## src/rtl/ray_job_setup.sv

```systemverilog
//------------------------------------------------------------------------------
// Module   : ray_job_setup
// Purpose  : Per-pixel DDA job generator. Accepts one screen pixel, forms a
//            pinhole-camera ray direction (dx, dy, DZ), and computes the per-axis
//            DDA increments floor(2^RECIP_LOG2/|d|) with one shared restoring
//            divider (one quotient bit per cycle, X then Y then Z). The
//            finished ray job is then presented on a valid/ready handshake.
// Ports    : clk, rst_n          - clock, asynchronous active-low reset
//            pix_valid/pix_ready - pixel request handshake (ready only in IDLE)
//            pix_x, pix_y        - pixel column/row, sampled at accept
//            job_valid/job_ready - job handshake (valid only in OUT)
//            job_ix0/iy0/iz0     - start voxel (camera position constants)
//            job_sx/sy/sz        - step signs (1 = non-negative direction)
//            job_next_*/job_inc_* - first crossing time and per-step increment
//            job_max_steps       - step limit constant
//            busy                - block is not idle
// Revision : 1.0 - initial release
//------------------------------------------------------------------------------
`default_nettype none

module ray_job_setup #(
  parameter int SCREEN_CX      = 320,
  parameter int SCREEN_CY      = 240,
  parameter int DZ             = 128,
  parameter int RECIP_LOG2     = 24,
  parameter int COORD_W        = 6,
  parameter int TIMER_WIDTH    = 32,
  parameter int MAX_STEPS_BITS = 10,
  parameter int CAM_IX         = 16,
  parameter int CAM_IY         = 16,
  parameter int CAM_IZ         = 0,
  parameter int MAX_STEPS      = 200
) (
  input  logic                      clk,
  input  logic                      rst_n,
  input  logic                      pix_valid,
  output logic                      pix_ready,
  input  logic [9:0]                pix_x,
  input  logic [9:0]                pix_y,
  output logic                      job_valid,
  input  logic                      job_ready,
  output logic [COORD_W-1:0]        job_ix0,
  output logic [COORD_W-1:0]        job_iy0,
  output logic [COORD_W-1:0]        job_iz0,
  output logic                      job_sx,
  output logic                      job_sy,
  output logic                      job_sz,
  output logic [TIMER_WIDTH-1:0]    job_next_x,
  output logic [TIMER_WIDTH-1:0]    job_next_y,
  output logic [TIMER_WIDTH-1:0]    job_next_z,
  output logic [TIMER_WIDTH-1:0]    job_inc_x,
  output logic [TIMER_WIDTH-1:0]    job_inc_y,
  output logic [TIMER_WIDTH-1:0]    job_inc_z,
  output logic [MAX_STEPS_BITS-1:0] job_max_steps,
  output logic                      busy
);

  localparam int         QBITS    = RECIP_LOG2 + 1;
  localparam logic [4:0] LAST_BIT = 5'(QBITS - 1);
  localparam logic [10:0] MAG_Z   = 11'(DZ);

  typedef enum logic [2:0] {
    S_IDLE  = 3'd0,
    S_DIV_X = 3'd1,
    S_DIV_Y = 3'd2,
    S_DIV_Z = 3'd3,
    S_OUT   = 3'd4
  } state_t;

  state_t state_q, state_d;

  logic                   sx_q, sy_q, sz_q;
  logic [10:0]            mag_x_q, mag_y_q;
  logic [10:0]            rem_q, rem_d;
  logic [QBITS-2:0]       quo_q, quo_d;
  logic [4:0]             bit_cnt_q;
  logic [TIMER_WIDTH-1:0] inc_x_q, inc_y_q, inc_z_q;
  logic [TIMER_WIDTH-1:0] next_x_q, next_y_q, next_z_q;

  logic                   accept_w;
  logic                   in_div_w;
  logic                   div_last_w;
  logic [11:0]            dx_w, dy_w;
  logic [10:0]            divisor_w;
  logic [11:0]            trial_w, diff_w;
  logic                   ge_w;
  logic [QBITS-1:0]       quo_full_w;
  logic [TIMER_WIDTH-1:0] inc_w;

  assign accept_w   = pix_valid && (state_q == S_IDLE);
  assign in_div_w   = (state_q == S_DIV_X) || (state_q == S_DIV_Y) || (state_q == S_DIV_Z);
  assign div_last_w = in_div_w && (bit_cnt_q == LAST_BIT);

  // Two's-complement 12-bit directions; magnitudes always fit in 11 bits.
  assign dx_w = {2'b00, pix_x} - 12'(SCREEN_CX);
  assign dy_w = 12'(SCREEN_CY) - {2'b00, pix_y};

  always_comb begin
    divisor_w = mag_x_q;
    case (state_q)
      S_DIV_Y: divisor_w = mag_y_q;
      S_DIV_Z: divisor_w = MAG_Z;
      default: divisor_w = mag_x_q;
    endcase
  end

  // Dividend 2^RECIP_LOG2 has only its MSB set, so the bit shifted in is 1
  // on the first step and 0 afterwards.
  assign trial_w    = {rem_q, (bit_cnt_q == 5'd0)};
  assign diff_w     = trial_w - {1'b0, divisor_w};
  assign ge_w       = (trial_w >= {1'b0, divisor_w});
  assign rem_d      = 11'(ge_w ? diff_w : trial_w);
  assign quo_d      = {quo_q[QBITS-3:0], ge_w};
  assign quo_full_w = {quo_q, ge_w};
  // Division by zero saturates; the full bit count is still spent.
  assign inc_w      = (divisor_w == 11'd0) ? {TIMER_WIDTH{1'b1}} : TIMER_WIDTH'(quo_full_w);

  always_comb begin
    state_d = state_q;
    case (state_q)
      S_IDLE:  if (pix_valid)  state_d = S_DIV_X;
      S_DIV_X: if (div_last_w) state_d = S_DIV_Y;
      S_DIV_Y: if (div_last_w) state_d = S_DIV_Z;
      S_DIV_Z: if (div_last_w) state_d = S_OUT;
      S_OUT:   if (job_ready)  state_d = S_IDLE;
      default: state_d = S_IDLE;
    endcase
  end

  always_ff @(posedge clk or negedge rst_n) begin
    if (!rst_n) state_q <= S_IDLE;
    else        state_q <= state_d;
  end

  always_ff @(posedge clk or negedge rst_n) begin
    if (!rst_n) begin
      sx_q      <= 1'b0;
      sy_q      <= 1'b0;
      sz_q      <= 1'b0;
      mag_x_q   <= '0;
      mag_y_q   <= '0;
      rem_q     <= '0;
      quo_q     <= '0;
      bit_cnt_q <= '0;
      inc_x_q   <= '0;
      inc_y_q   <= '0;
      inc_z_q   <= '0;
      next_x_q  <= '0;
      next_y_q  <= '0;
      next_z_q  <= '0;
    end else if (accept_w) begin
      sx_q      <= ~dx_w[11];
      sy_q      <= ~dy_w[11];
      sz_q      <= 1'b1;
      mag_x_q   <= dx_w[11] ? (~dx_w[10:0] + 11'd1) : dx_w[10:0];
      mag_y_q   <= dy_w[11] ? (~dy_w[10:0] + 11'd1) : dy_w[10:0];
      rem_q     <= '0;
      quo_q     <= '0;
      bit_cnt_q <= '0;
    end else if (in_div_w) begin
      if (div_last_w) begin
        rem_q     <= '0;
        quo_q     <= '0;
        bit_cnt_q <= '0;
        case (state_q)
          S_DIV_X: begin inc_x_q <= inc_w; next_x_q <= inc_w >> 1; end
          S_DIV_Y: begin inc_y_q <= inc_w; next_y_q <= inc_w >> 1; end
          default: begin inc_z_q <= inc_w; next_z_q <= inc_w >> 1; end
        endcase
      end else begin
        rem_q     <= rem_d;
        quo_q     <= quo_d;
        bit_cnt_q <= bit_cnt_q + 5'd1;
      end
    end
  end

  assign pix_ready     = (state_q == S_IDLE);
  assign job_valid     = (state_q == S_OUT);
  assign busy          = (state_q != S_IDLE);
  assign job_ix0       = COORD_W'(CAM_IX);
  assign job_iy0       = COORD_W'(CAM_IY);
  assign job_iz0       = COORD_W'(CAM_IZ);
  assign job_max_steps = MAX_STEPS_BITS'(MAX_STEPS);
  assign job_sx        = sx_q;
  assign job_sy        = sy_q;
  assign job_sz        = sz_q;
  assign job_inc_x     = inc_x_q;
  assign job_inc_y     = inc_y_q;
  assign job_inc_z     = inc_z_q;
  assign job_next_x    = next_x_q;
  assign job_next_y    = next_y_q;
  assign job_next_z    = next_z_q;

endmodule

`default_nettype wire

```

## config.mk

```make
export PLATFORM = ihp-sg13g2
export DESIGN_NAME = ray_job_setup
export DESIGN_NICKNAME = d
export VERILOG_FILES = /design/src/rtl/ray_job_setup.sv
export SDC_FILE = /design/constraint.sdc
export NUM_CORES = 1
export LEC_CHECK = 0
export BUFFER_PORTS_ARGS = -buffer_cell sg13g2_buf_2
export CAP_MARGIN = 15
export CORE_MARGIN = 18
export CORE_UTILIZATION = 50
export CTS_BUF_LIST = sg13g2_buf_4 sg13g2_buf_8
export DETAILED_ROUTE_END_ITERATION = 12
export PLACE_DENSITY = 0.85
export REMOVE_ABC_BUFFERS = 1
export SETUP_SLACK_MARGIN = 0.1
export SYNTH_ARGS = -nofsm -noshare
export SYNTH_HDL_FRONTEND = slang
export SYNTH_SLANG_ARGS = --single-unit
```

## constraint.sdc

```tcl
create_clock -name clk -period 3.4 [get_ports clk]
set_clock_uncertainty 0.05 [all_clocks]
set_input_delay 0.17 -clock clk [delete_from_list [all_inputs] [get_ports clk]]
set_output_delay 0.17 -clock clk [all_outputs]
set_load 0.03 [all_outputs]
```

==> run summary, run 1 <==
synth top area cells -> dfrbpq_1, buf_1, o21ai_1
cts bufs inserted -> 49
CTS tree -> done
Final min period -> 2.578 ns
final worst slack -> 0.8224 ns
Starting DRT DRC Count -> 364
CTS Root Cell -> buf_8
Critical Path Source Type -> register
Crit path max-delay family -> simple AND/OR/NAND/NOR gates
Clock Latency Late Sink -> 0.30 ns
final cycle utilization of the critical path -> 75.81%
htree depth -> 5
cell mode on critical path -> buf_1
setup bufs post-CTS -> 0
endpoints failing hold -> 0
critical path's slowest cell -> dfrbpq_1
vias in the first global route -> 6172
RSZ-0062 raised after global routing -> false
synth warn -> 1
Die Ht -> 199.2 um
ant diodes -> 0
clock buffer depth -> 3
largest net degree at the start of global routing -> 17
Static Leakage -> 0.7475 uW
Die Width -> 199.2 um
Syn-to-layout area delta -> 19.61%
post-DR vias/cell -> 5.761
Mapped Cells -> 868
Ports -> 250
TNS Setup -> 0 ns
GR Overflow Total -> 0
actual slew at the worst max-slew pin -> 0.5573 ns
tap cells -> 0
Layout Nets -> 1083
clk sink count -> 144
normalized max-slew margin -> 77.77%
critical path class -> register to register
Initial Utilization -> 51.55%
die area -> 0.03968 mm2
fmax -> 388.0 MHz
critical-path cell list -> nand2b_2 > buf_1 > buf_1 > buf_1 > mux2_1 > or2_1 > nand3_1 > a22oi_1 > nor4_1 > nor3_2 > buf_1 > nand3b_1 > xnor2_1 > o21ai_1
FILL cells -> 1241
worst-case vdd ir drop -> 6.223 mV
DRT antenna net count -> 0
count of input and output buffers -> 218
global-route wire length before repair -> 42.75 mm
gp weighted congestion -> 0.6151
r2r setup slk -> 0.82 ns
core area -> 0.02583 mm2
antenna violations before repair -> 0
status -> finished with violations
fin. max-slew vios -> 0
critical path arrival -> 2.68 ns
syn avg cell area -> 15.34 um2
pre-CTS setup slack -> 0.8776 ns
CP endpoint kind -> register
PwrDens -> 481.6 mW/mm2
share of cells above drive strength 1 -> 25.91%
Post-route DRC -> 0
mapped cell area -> 0.01332 mm2
post-synthesis cell type count -> 33
Critical Path RT -> 3.50 ns
DR vias -> 6182
failing checks -> max-fanout violations
sequential area share after synthesis -> 52.98%
Max Cap Viol -> 0
area leader, netlist -> dfrbpq_1
DP Wirelength -> 21.96 mm
post-synth top area share -> 52.98%
clock slew at reported path FFs -> 0.02 ns
WP buf/inv -> 4
row cnt -> 42
Finish-stage setup viols -> 0
Synth Register Bits -> 144
Crit Path Max Fanout -> 8
max-fanout violation count -> 1
drt pass-1 iters -> 5
routed wire length -> 28.34 mm
WL/cell -> 26.41 um
crit-path max cell delay -> 0.25 ns
Min-Delay Path Class -> primary input to async pin
gr usage total -> 9.164%
-- layer usage --
metal | wire, um | up-vias | GRT usage, %
Metal1 | - | 3190 | -
Metal2 | 14190 | 2862 | 22.01
Metal3 | 13540 | 130 | 15.31
Metal4 | 606 | 0 | 0.02238
Metal5 | 0 | - | 0
-- layout make-up --
class,count,area [um2],share of cell area [%]
Clock inverter,16,87.09,0.5468
Clock buffer,49,1156,7.257
Multi-Input combinational cell,487,4541,28.51
Tie cell,31,225.0,1.413
Timing Repair Buffer,302,2624,16.47
Sequential cell,144,7054,44.29
Inverter,44,239.5,1.504
-- synth_stat cells, drive strengths merged --
| cell type | n |
|---|---|
| a21o | 2 |
| a21oi | 45 |
| a221oi | 3 |
| a22oi | 29 |
| and2 | 8 |
| and3 | 2 |
| buf | 191 |
| dfrbpq | 144 |
| inv | 44 |
| mux2 | 16 |
| nand2 | 115 |
| nand2b | 14 |
| nand3 | 8 |
| nand3b | 4 |
| nand4 | 4 |
| nor2 | 72 |
| nor2b | 9 |
| nor3 | 17 |
| nor4 | 1 |
| o21ai | 102 |
| or2 | 6 |
| or3 | 1 |
| tiehi | 1 |
| tielo | 1 |
| xnor2 | 15 |
| xor2 | 14 |
-- worst paths after layout --
kind,cells after the start,endpoint,from
worst max-delay path,14,rem_q[3]$_DFFE_PN0P_,state_q[2]$_DFFE_PN0P_
worst min-delay path,1,job_inc_z[21]$_DFFE_PN0P_,rst_n
worst max register to register,14,rem_q[3]$_DFFE_PN0P_,state_q[2]$_DFFE_PN0P_
worst min register to register,1,job_sz$_DFFE_PN0P_,job_sz$_DFFE_PN0P_
max in group asynchronous,5,job_inc_x[14]$_DFFE_PN0P_,rst_n
min in group clk,3,mag_y_q[3]$_DFFE_PN0P_,pix_y[3]
-- report_power, final --
part           switching (uW)  internal, uW  total (uW)
Combinational            1630           943        2570
Clock                     542          1070        1610
Sequential                315          3180        3490
Total                    2480          5190        7670
-- repair_timing --
item | in CTS | in global routing
hold buffers | 1 | 3
resized for setup | 0 | 0
endpoints found under the hold margin | 1 | 3
-- cells by family (layout without fill, tap and decap cells) --
group / after synthesis / in the layout / synth area share, %
XOR/XNOR: 29 / 29 / 3.161
AO/OA/AOI/OAI: 181 / 181 / 12.90
buffers and inverters: 235 / 411 / 12.81
AND/OR/NAND/NOR: 261 / 261 / 15.83
flip-flops: 144 / 144 / 52.98
other: 2 / 31 / 0.1090
multiplexers: 16 / 16 / 2.208
-- stage by stage --
step | util (%) | instances | hold slack (ns) | area, um2 | total power, uW
6_report | 61.65 | 1073 | 0.02685 | 15930 | 7670
5_1_grt | 61.65 | 1073 | 0.01823 | 15930 | 8047
4_1_cts | 61.46 | 1070 | 0.005425 | 15880 | 7679
3_5_place_dp | 56.59 | 1004 | 0.2164 | 14620 | 6052
3_3_place_gp | 56.59 | 1004 | 0.2142 | 14620 | 5962
2_1_floorplan | - | 706 | 0.1925 | 12060 | 5158
-- state kept, by name, indices dropped and copies added, names as in the netlist --
signal	count
mag_x_q	10
mag_y_q	10
job_sx	1
job_inc_y	26
bit_cnt_q	5
quo_q	24
job_sz	1
state_q	3
job_sy	1
job_inc_z	26
job_inc_x	26
rem_q	11
-- cells in the final DEF (no fill, tap or decap) --
cell type / netlist / routed
and2_1: 8 / 8
tielo: 1 / 26
nor2_1: 72 / 72
nand2b_2: 1 / 1
tiehi: 1 / 5
mux2_1: 14 / 14
nor2b_1: 9 / 9
o21ai_1: 102 / 102
nand4_1: 4 / 4
nand2b_1: 13 / 13
dlygate4sd3_1: 0 / 4
inv_1: 44 / 60
xor2_1: 14 / 14
nand2_1: 110 / 110
and3_1: 2 / 2
a221oi_1: 3 / 3
mux2_2: 2 / 2
a21o_1: 2 / 2
xnor2_1: 15 / 15
buf_1: 182 / 80
nand3b_1: 4 / 4
nor3_2: 3 / 3
dfrbpq_1: 144 / 144
nand2_2: 5 / 5
buf_8: 4 / 49
buf_2: 4 / 218
a22oi_1: 29 / 29
or3_1: 1 / 1
or2_1: 6 / 6
nand3_1: 8 / 8
nor3_1: 14 / 14
nor4_1: 1 / 1
a21oi_1: 45 / 45
(Power assumes the default switching activity.)
==> run 2: changes to the inputs <==
- clock period: 3.4 -> 2.47 ns (I/O delays scaled with it)
==> run 2 against run 1 <==
  * The run still ends with max-fanout violations unresolved
  * Non-clock buffer count rose by 13
  * Cell count increased by 1.2%
  * Global-route usage grew 0.42 points
  * Critical endpoint is now rem_q[9]$_DFFE_PN0P_
==> run summary, run 2 (synthesis results as in run 1) <==
Clock Latency Late Sink -> 0.30 ns (about the same)
WL Metal3 -> 14.17 mm (+4.6%)
failing checks -> max-fanout violations
Crit path max-delay family -> simple AND/OR/NAND/NOR gates
cts bufs inserted -> 49 (unchanged)
die area -> 0.03968 mm2 (unchanged)
htree depth -> 5 (unchanged)
actual slew at the worst max-slew pin -> 0.3744 ns (-0.1830 ns)
Pwr Total -> 10690 uW (+39%)
Die Ht -> 199.2 um (unchanged)
worst-case vdd ir drop -> 13.52 mV (+120%)
Critical Path Source Type -> register
DR vias -> 6308 (+2.0%)
critical path arrival -> 2.35 ns (-0.33 ns)
pre-CTS setup slack -> 0.2509 ns (-0.6267 ns)
clock slew at reported path FFs -> 0.03 ns (about the same)
row cnt -> 42 (unchanged)
normalized max-slew margin -> 85.07% (+7.3 points)
post-DR vias/cell -> 5.808 (+0.82%)
Static Leakage -> 0.7345 uW (-1.7%)
gr usage total -> 9.580% (+0.42 points)
RSZ-0062 raised after global routing -> true
routed wire length -> 29.76 mm (+5.0%)
max-fanout violation count -> 1 (unchanged)
TNS Setup -> 0 ns (unchanged)
WL/cell -> 27.41 um (+3.8%)
drt pass-1 iters -> 4 (-1)
WP buf/inv -> 2 (-2)
global-route wire length before repair -> 44.52 mm (+4.1%)
fin. max-slew vios -> 0 (unchanged)
Syn-to-layout area delta -> 20.82%
count of input and output buffers -> 218 (unchanged)
tap cells -> 0 (unchanged)
share of cells above drive strength 1 -> 26.34% (+0.43 points)
Starting DRT DRC Count -> 394 (+8.2%)
clock buffer depth -> 3 (unchanged)
most frequent cells in the layout -> buf_2, dfrbpq_1, nand2_1
largest net degree at the start of global routing -> 17 (unchanged)
Final min period -> 2.222 ns (-0.3556 ns)
status -> finished with violations
Max Cap Viol -> 0 (unchanged)
endpoints failing hold -> 0 (unchanged)
vias in the first global route -> 6263 (+1.5%)
gp weighted congestion -> 0.6145 (about the same)
Finish-stage setup viols -> 0 (unchanged)
core area -> 0.02583 mm2 (unchanged)
CTS tree -> done
Post-route DRC -> 0 (unchanged)
Die Width -> 199.2 um (unchanged)
Ports -> 250 (unchanged)
final cycle utilization of the critical path -> 89.96% (+14 points)
Initial Utilization -> 51.55% (unchanged)
Layout Nets -> 1096 (+1.2%)
CTS Root Cell -> buf_8
fmax -> 450.0 MHz (+16%)
CP endpoint kind -> register
Critical Path RT -> 2.60 ns (-0.90 ns)
DP Wirelength -> 21.61 mm (-1.6%)
DRT antenna net count -> 0 (unchanged)
critical-path cell list -> nand2b_2 > buf_1 > mux2_2 > xnor2_1 > nand3b_1 > and2_1 > a22oi_1 > nor3_1 > nor3_2 > buf_1 > nand3b_1 > mux2_1 > nand2_1
critical path's slowest cell -> dfrbpq_1
most common cell after layout, fill and taps aside -> buf_2
Min-Delay Path Class -> primary input to register
GR Overflow Total -> 0 (unchanged)
antenna violations before repair -> 0 (unchanged)
crit-path max cell delay -> 0.25 ns (about the same)
clk sink count -> 144 (unchanged)
Metal4 wire length -> 1.032 mm (+70%)
FILL cells -> 1257 (+1.3%)
PwrDens -> 664.5 mW/mm2 (+38%)
final worst slack -> 0.2479 ns (-0.5744 ns)
ant diodes -> 0 (unchanged)
Metal2 wire length -> 14.56 mm (+2.6%)
Crit Path Max Fanout -> 8 (unchanged)
critical path class -> register to register
run 2: cell types whose count changed in the layout (fill, tap and decap cells not counted), sizes merged:
| cell | previous run | this run |
|---|---|---|
| buf | 347 | 356 |
| dlygate4sd3 | 4 | 8 |
run 2: where the power goes:
part           switching (uW)  internal [uW]
sequential                459           4370
clock                     772           1470
combinational            2300           1320
total                    3530           7160
run 2: worst reg2reg max path: cells and delay by family, from the launching register on:
family | cells | stage delay (ns)
muxes | 2 | 0.34
DFF | 1 | 0.25
buffers and inverters | 2 | 0.28
AOI/OAI and AO/OA | 1 | 0.17
xor gates and xnor gates | 1 | 0.18
and+or+nand+nor | 7 | 0.83
run 2: worst paths after layout:
| path | startpoint | end | slack (ns) | cells past startpoint |
|---|---|---|---|---|
| min | pix_x[5] | mag_x_q[5]$_DFFE_PN0P_ | 0.01 | 3 |
| min reg2reg | job_sz$_DFFE_PN0P_ | job_sz$_DFFE_PN0P_ | 0.23 | 1 |
| max in group asynchronous | rst_n | job_inc_x[17]$_DFFE_PN0P_ | 1.61 | 4 |
| max reg2reg | state_q[2]$_DFFE_PN0P_ | rem_q[9]$_DFFE_PN0P_ | 0.25 | 13 |
| max | state_q[2]$_DFFE_PN0P_ | rem_q[9]$_DFFE_PN0P_ | 0.25 | 13 |
| min in group asynchronous | rst_n | mag_x_q[9]$_DFFE_PN0P_ | 0.17 | 2 |
run 2: layout make-up:
class                      count  area (um2)  area share, %
clock buffer                  49        1156          7.184
clock inverter                16       87.09         0.5413
inverter                      44       239.5          1.489
multi-input combinational    487        4563          28.36
sequential                   144        7054          43.85
tie                           31       225.0          1.398
timing repair buffer         315        2763          17.18
run 2: per-stage QoR:
step | utilization [%] | area (um2) | instances | hold WS, ns
detailed placement | 56.75 | 14660 | 1009 | 0.2148
global route | 62.28 | 16090 | 1086 | 0.007042
CTS | 62.00 | 16020 | 1081 | 0.002550
finish | 62.28 | 16090 | 1086 | 0.01209
floorplan | - | 12060 | 706 | 0.1460
global placement | 56.75 | 14660 | 1009 | 0.2142
run 2: repair_timing:
action | 4_1_cts | 5_1_grt
hold endpoints to repair | 7 | 1
endpoints found under the setup margin | 0 | 8
setup buffers | 0 | 4
hold buffers | 7 | 1
resized for setup | 0 | 4
run 2: per-layer routing:
layer	track usage (%)	part of all wire [%]	up-vias
Metal5	0	0.020	-
Metal2	23.15	49	2912
Metal1	-	-	3215
Metal4	0.1343	3.5	4
Metal3	15.81	48	177
==> run 3: changes to the inputs <==
- ABC_AREA: unset -> 1
- REMOVE_ABC_BUFFERS: 1 -> unset
==> run 3 against run 2 <==
  * The run still ends with max-fanout violations unresolved
  * Largest power group unchanged
  * Critical path type unchanged
  * Highest routed layer is now Metal4
  * Critical endpoint unchanged
  * Clock-buffer cell count stayed put
  * Final area fell by 0.76%
  * Total power rose by 10%
==> run summary, run 3 <==
Net Sw Frac -> 35.23% (+2.2 points)
design internal power -> 7647 uW (+6.8%)
final core occ -> 61.81% (-0.47 points)
worst setup path end -> rem_q[9]$_DFFE_PN0P_
Metal2 wire length -> 14.83 mm (+1.9%)
PwrDens -> 739.6 mW/mm2 (+11%)
share of cells above drive strength 1 -> 27.76% (+1.4 points)
routed wire length -> 27.63 mm (-7.2%)
post-synthesis cell type count -> 31 (-6.1%)
Finish-stage setup viols -> 0 (unchanged)
critical-path cell list -> nand2_2 > buf_1 > a22oi_1 > inv_1 > nand2_1 > nor2b_1 > nand3_1 > nand2_2 > nand3_1 > nand2_2 > nand3_1 > nand3_1 > buf_2 > buf_1 > nand3_1 > nand2_1 > nand2_2
cell mode on critical path -> nand3_1
Ports -> 250 (unchanged)
Clock Latency Late Sink -> 0.30 ns (about the same)
vias in the first global route -> 5806 (-7.3%)
Initial Utilization -> 51.41% (-0.13 points)
synth warn -> 1 (unchanged)
DR top layer -> Metal4
max-fanout violation count -> 1 (unchanged)
endpoints failing hold -> 0 (unchanged)
core area -> 0.02583 mm2 (unchanged)
DRT antenna net count -> 0 (unchanged)
syn avg cell area -> 16.04 um2 (+4.6%)
Max Cap Viol -> 0 (unchanged)
actual slew at the worst max-slew pin -> 0.4470 ns (+0.07264 ns)
Critical Path Source Type -> register
fin. max-slew vios -> 0 (unchanged)
sequential share of power -> 42.4% (-2.8 points)
gr usage total -> 9.210% (-0.37 points)
global-route wire length before repair -> 42.05 mm (-5.5%)
htree depth -> 5 (unchanged)
final cycle utilization of the critical path -> 86.17% (-3.8 points)
Psw -> 4161 uW (+18%)
Starting DRT DRC Count -> 281 (-29%)
critical path arrival -> 2.26 ns (-0.09 ns)
WP buf/inv -> 4 (+2)
Die Width -> 199.0 um (-0.11%)
DP Wirelength -> 21.03 mm (-2.7%)
RR Startpoint -> state_q[1]$_DFFE_PN0P_
fmax -> 469.8 MHz (+4.4%)
die area -> 0.03959 mm2 (-0.21%)
Critical Path Stages -> 17 (+4)
cts bufs inserted -> 49 (unchanged)
Die Ht -> 199.0 um (-0.11%)
clk sink count -> 144 (unchanged)
critical path launch point -> state_q[1]$_DFFE_PN0P_
Comb pwr share -> 38.7% (+4.9 points)
post-synth top area share -> 53.12% (+0.13 points)
Critical Path RT -> 2.60 ns (about the same)
Worst Reg-to-Reg Cells -> 17 (+4)
Mapped Cells -> 828 (-4.6%)
Crit Path Max Fanout -> 8 (unchanged)
sequential area share after synthesis -> 53.12% (+0.13 points)
status -> finished with violations
WL/cell -> 26.54 um (-3.1%)
clock buffer depth -> 3 (unchanged)
Min-Delay Path Class -> primary input to register
HP Start -> pix_y[1]
DR vias -> 5764 (-8.6%)
top-count cell post-synth -> buf_1
normalized max-slew margin -> 82.17% (-2.9 points)
clock slew at reported path FFs -> 0.03 ns (about the same)
RSZ-0062 raised after global routing -> false
drt pass-1 iters -> 5 (+1)
Crit path max-delay family -> simple AND/OR/NAND/NOR gates
setup bufs post-CTS -> 0 (unchanged)
critical path class -> register to register
Post-route DRC -> 0 (unchanged)
synth cell count leaders -> buf_1, dfrbpq_1, nand2_1
Final min period -> 2.128 ns (-0.09357 ns)
ant diodes -> 0 (unchanged)
count of input and output buffers -> 218 (unchanged)
synth top area cells -> dfrbpq_1, mux2_1, buf_1
r2r setup slk -> 0.34 ns (+0.09 ns)
crit-path max cell delay -> 0.27 ns (+0.02 ns)
FF-to-FF End -> rem_q[9]$_DFFE_PN0P_
Static Leakage -> 0.7437 uW (+1.2%)
antenna violations before repair -> 0 (unchanged)
Syn-to-layout area delta -> 20.22%
Synth Register Bits -> 144 (unchanged)
Metal4 wire length -> 715 um (-31%)
critical path's slowest cell -> dfrbpq_1
area leader, netlist -> dfrbpq_1
most frequent cells in the layout -> buf_2, dfrbpq_1, nand2_1
mapped cell area -> 0.01328 mm2 (-0.26%)
gp weighted congestion -> 0.5251 (-15%)
CTS tree -> done
tap cells -> 0 (unchanged)
Layout Nets -> 1051 (-4.1%)
worst-case vdd ir drop -> 8.802 mV (-35%)
Clk pwr share -> 18.9% (-2.1 points)
GR Overflow Total -> 0 (unchanged)
TNS Setup -> 0 ns (unchanged)
post-DR vias/cell -> 5.537 (-4.7%)
CP endpoint kind -> register
WL Metal3 -> 12.09 mm (-15%)
largest net degree at the start of global routing -> 17 (unchanged)
most common cell after layout, fill and taps aside -> buf_2
row cnt -> 42 (unchanged)
failing checks -> max-fanout violations
CTS Root Cell -> buf_8
Primary FF master, synth -> dfrbpq_1
[run 3: through the flow]
step	hold WS (ns)	setup WS (ns)	power [uW]	cells	area, um2
floorplan	0.1705	0.7944	8308	857	13490
global placement	0.2189	0.4133	9415	969	14610
detailed placement	0.2211	0.3275	9540	969	14610
CTS	0.002754	0.3139	11830	1041	15960
global route	0.0005572	0.1233	12440	1041	15970
finish	0.01622	0.3415	11810	1041	15970
[run 3: area by class of cell]
class                   count  area (um2)
tie cells                  31       225.0
flip-flops and latches    144        7054
repair buffers            288        2556
inverters                  79       444.5
clock inverters            16       87.09
multi-input cells         434        4443
fillers                  1250        9867
clock buffers              49        1156
[run 3: power groups by stage]
stage | Sequential [uW] | Clock (uW) | Combinational (uW)
3_5_place_dp | 5030 | 0 | 4510
5_1_grt | 5100 | 2360 | 4970
6_report | 5010 | 2230 | 4570
4_1_cts | 5020 | 2240 | 4570
3_3_place_gp | 5010 | 0 | 4410
2_1_floorplan | 5350 | 0 | 2960
[run 3: logic make-up (layout without fill, tap and decap cells)]
family	after synthesis	after routing	synth area share (%)
compound gates	103	103	7.197
xor+xnor	18	18	1.967
buf+inv	248	432	13.32
flops	144	144	53.12
mux	72	72	9.836
other cells	2	31	0.1093
simple gates	241	241	14.45
[run 3: worst min-delay path by stage]
stage	endpoint	slack [ns]	cells past startpoint
after global placement	job_inc_z[30]$_DFFE_PN0P_	0.22	1
after global routing	mag_y_q[7]$_DFFE_PN0P_	0.0006	3
after CTS	mag_y_q[7]$_DFFE_PN0P_	0.003	3
after floorplan	bit_cnt_q[0]$_DFFE_PN0P_	0.17	0
after detailed placement	job_inc_z[30]$_DFFE_PN0P_	0.22	1
final	mag_y_q[1]$_DFFE_PN0P_	0.02	3
[run 3: worst reg2reg max path: cells and delay by family (launching register included)]
| kind | cells | stage delay, ns |
|---|---|---|
| and+or+nand+nor | 12 | 1.07 |
| DFF | 1 | 0.27 |
| buffers and inverters | 4 | 0.49 |
| AOI/OAI and AO/OA | 1 | 0.11 |
[run 3: timing repair]
action,CTS,global route
endpoints found under the hold margin,6,0
gates resized for setup,0,1
hold buffers,7,0
setup endpoints to repair,0,1
[run 3: per-layer routing]
layer,track usage (%),up-vias
Metal1,-,3011
Metal2,23.50,2633
Metal3,14.30,120
Metal5,0,-
Metal4,0.02238,0
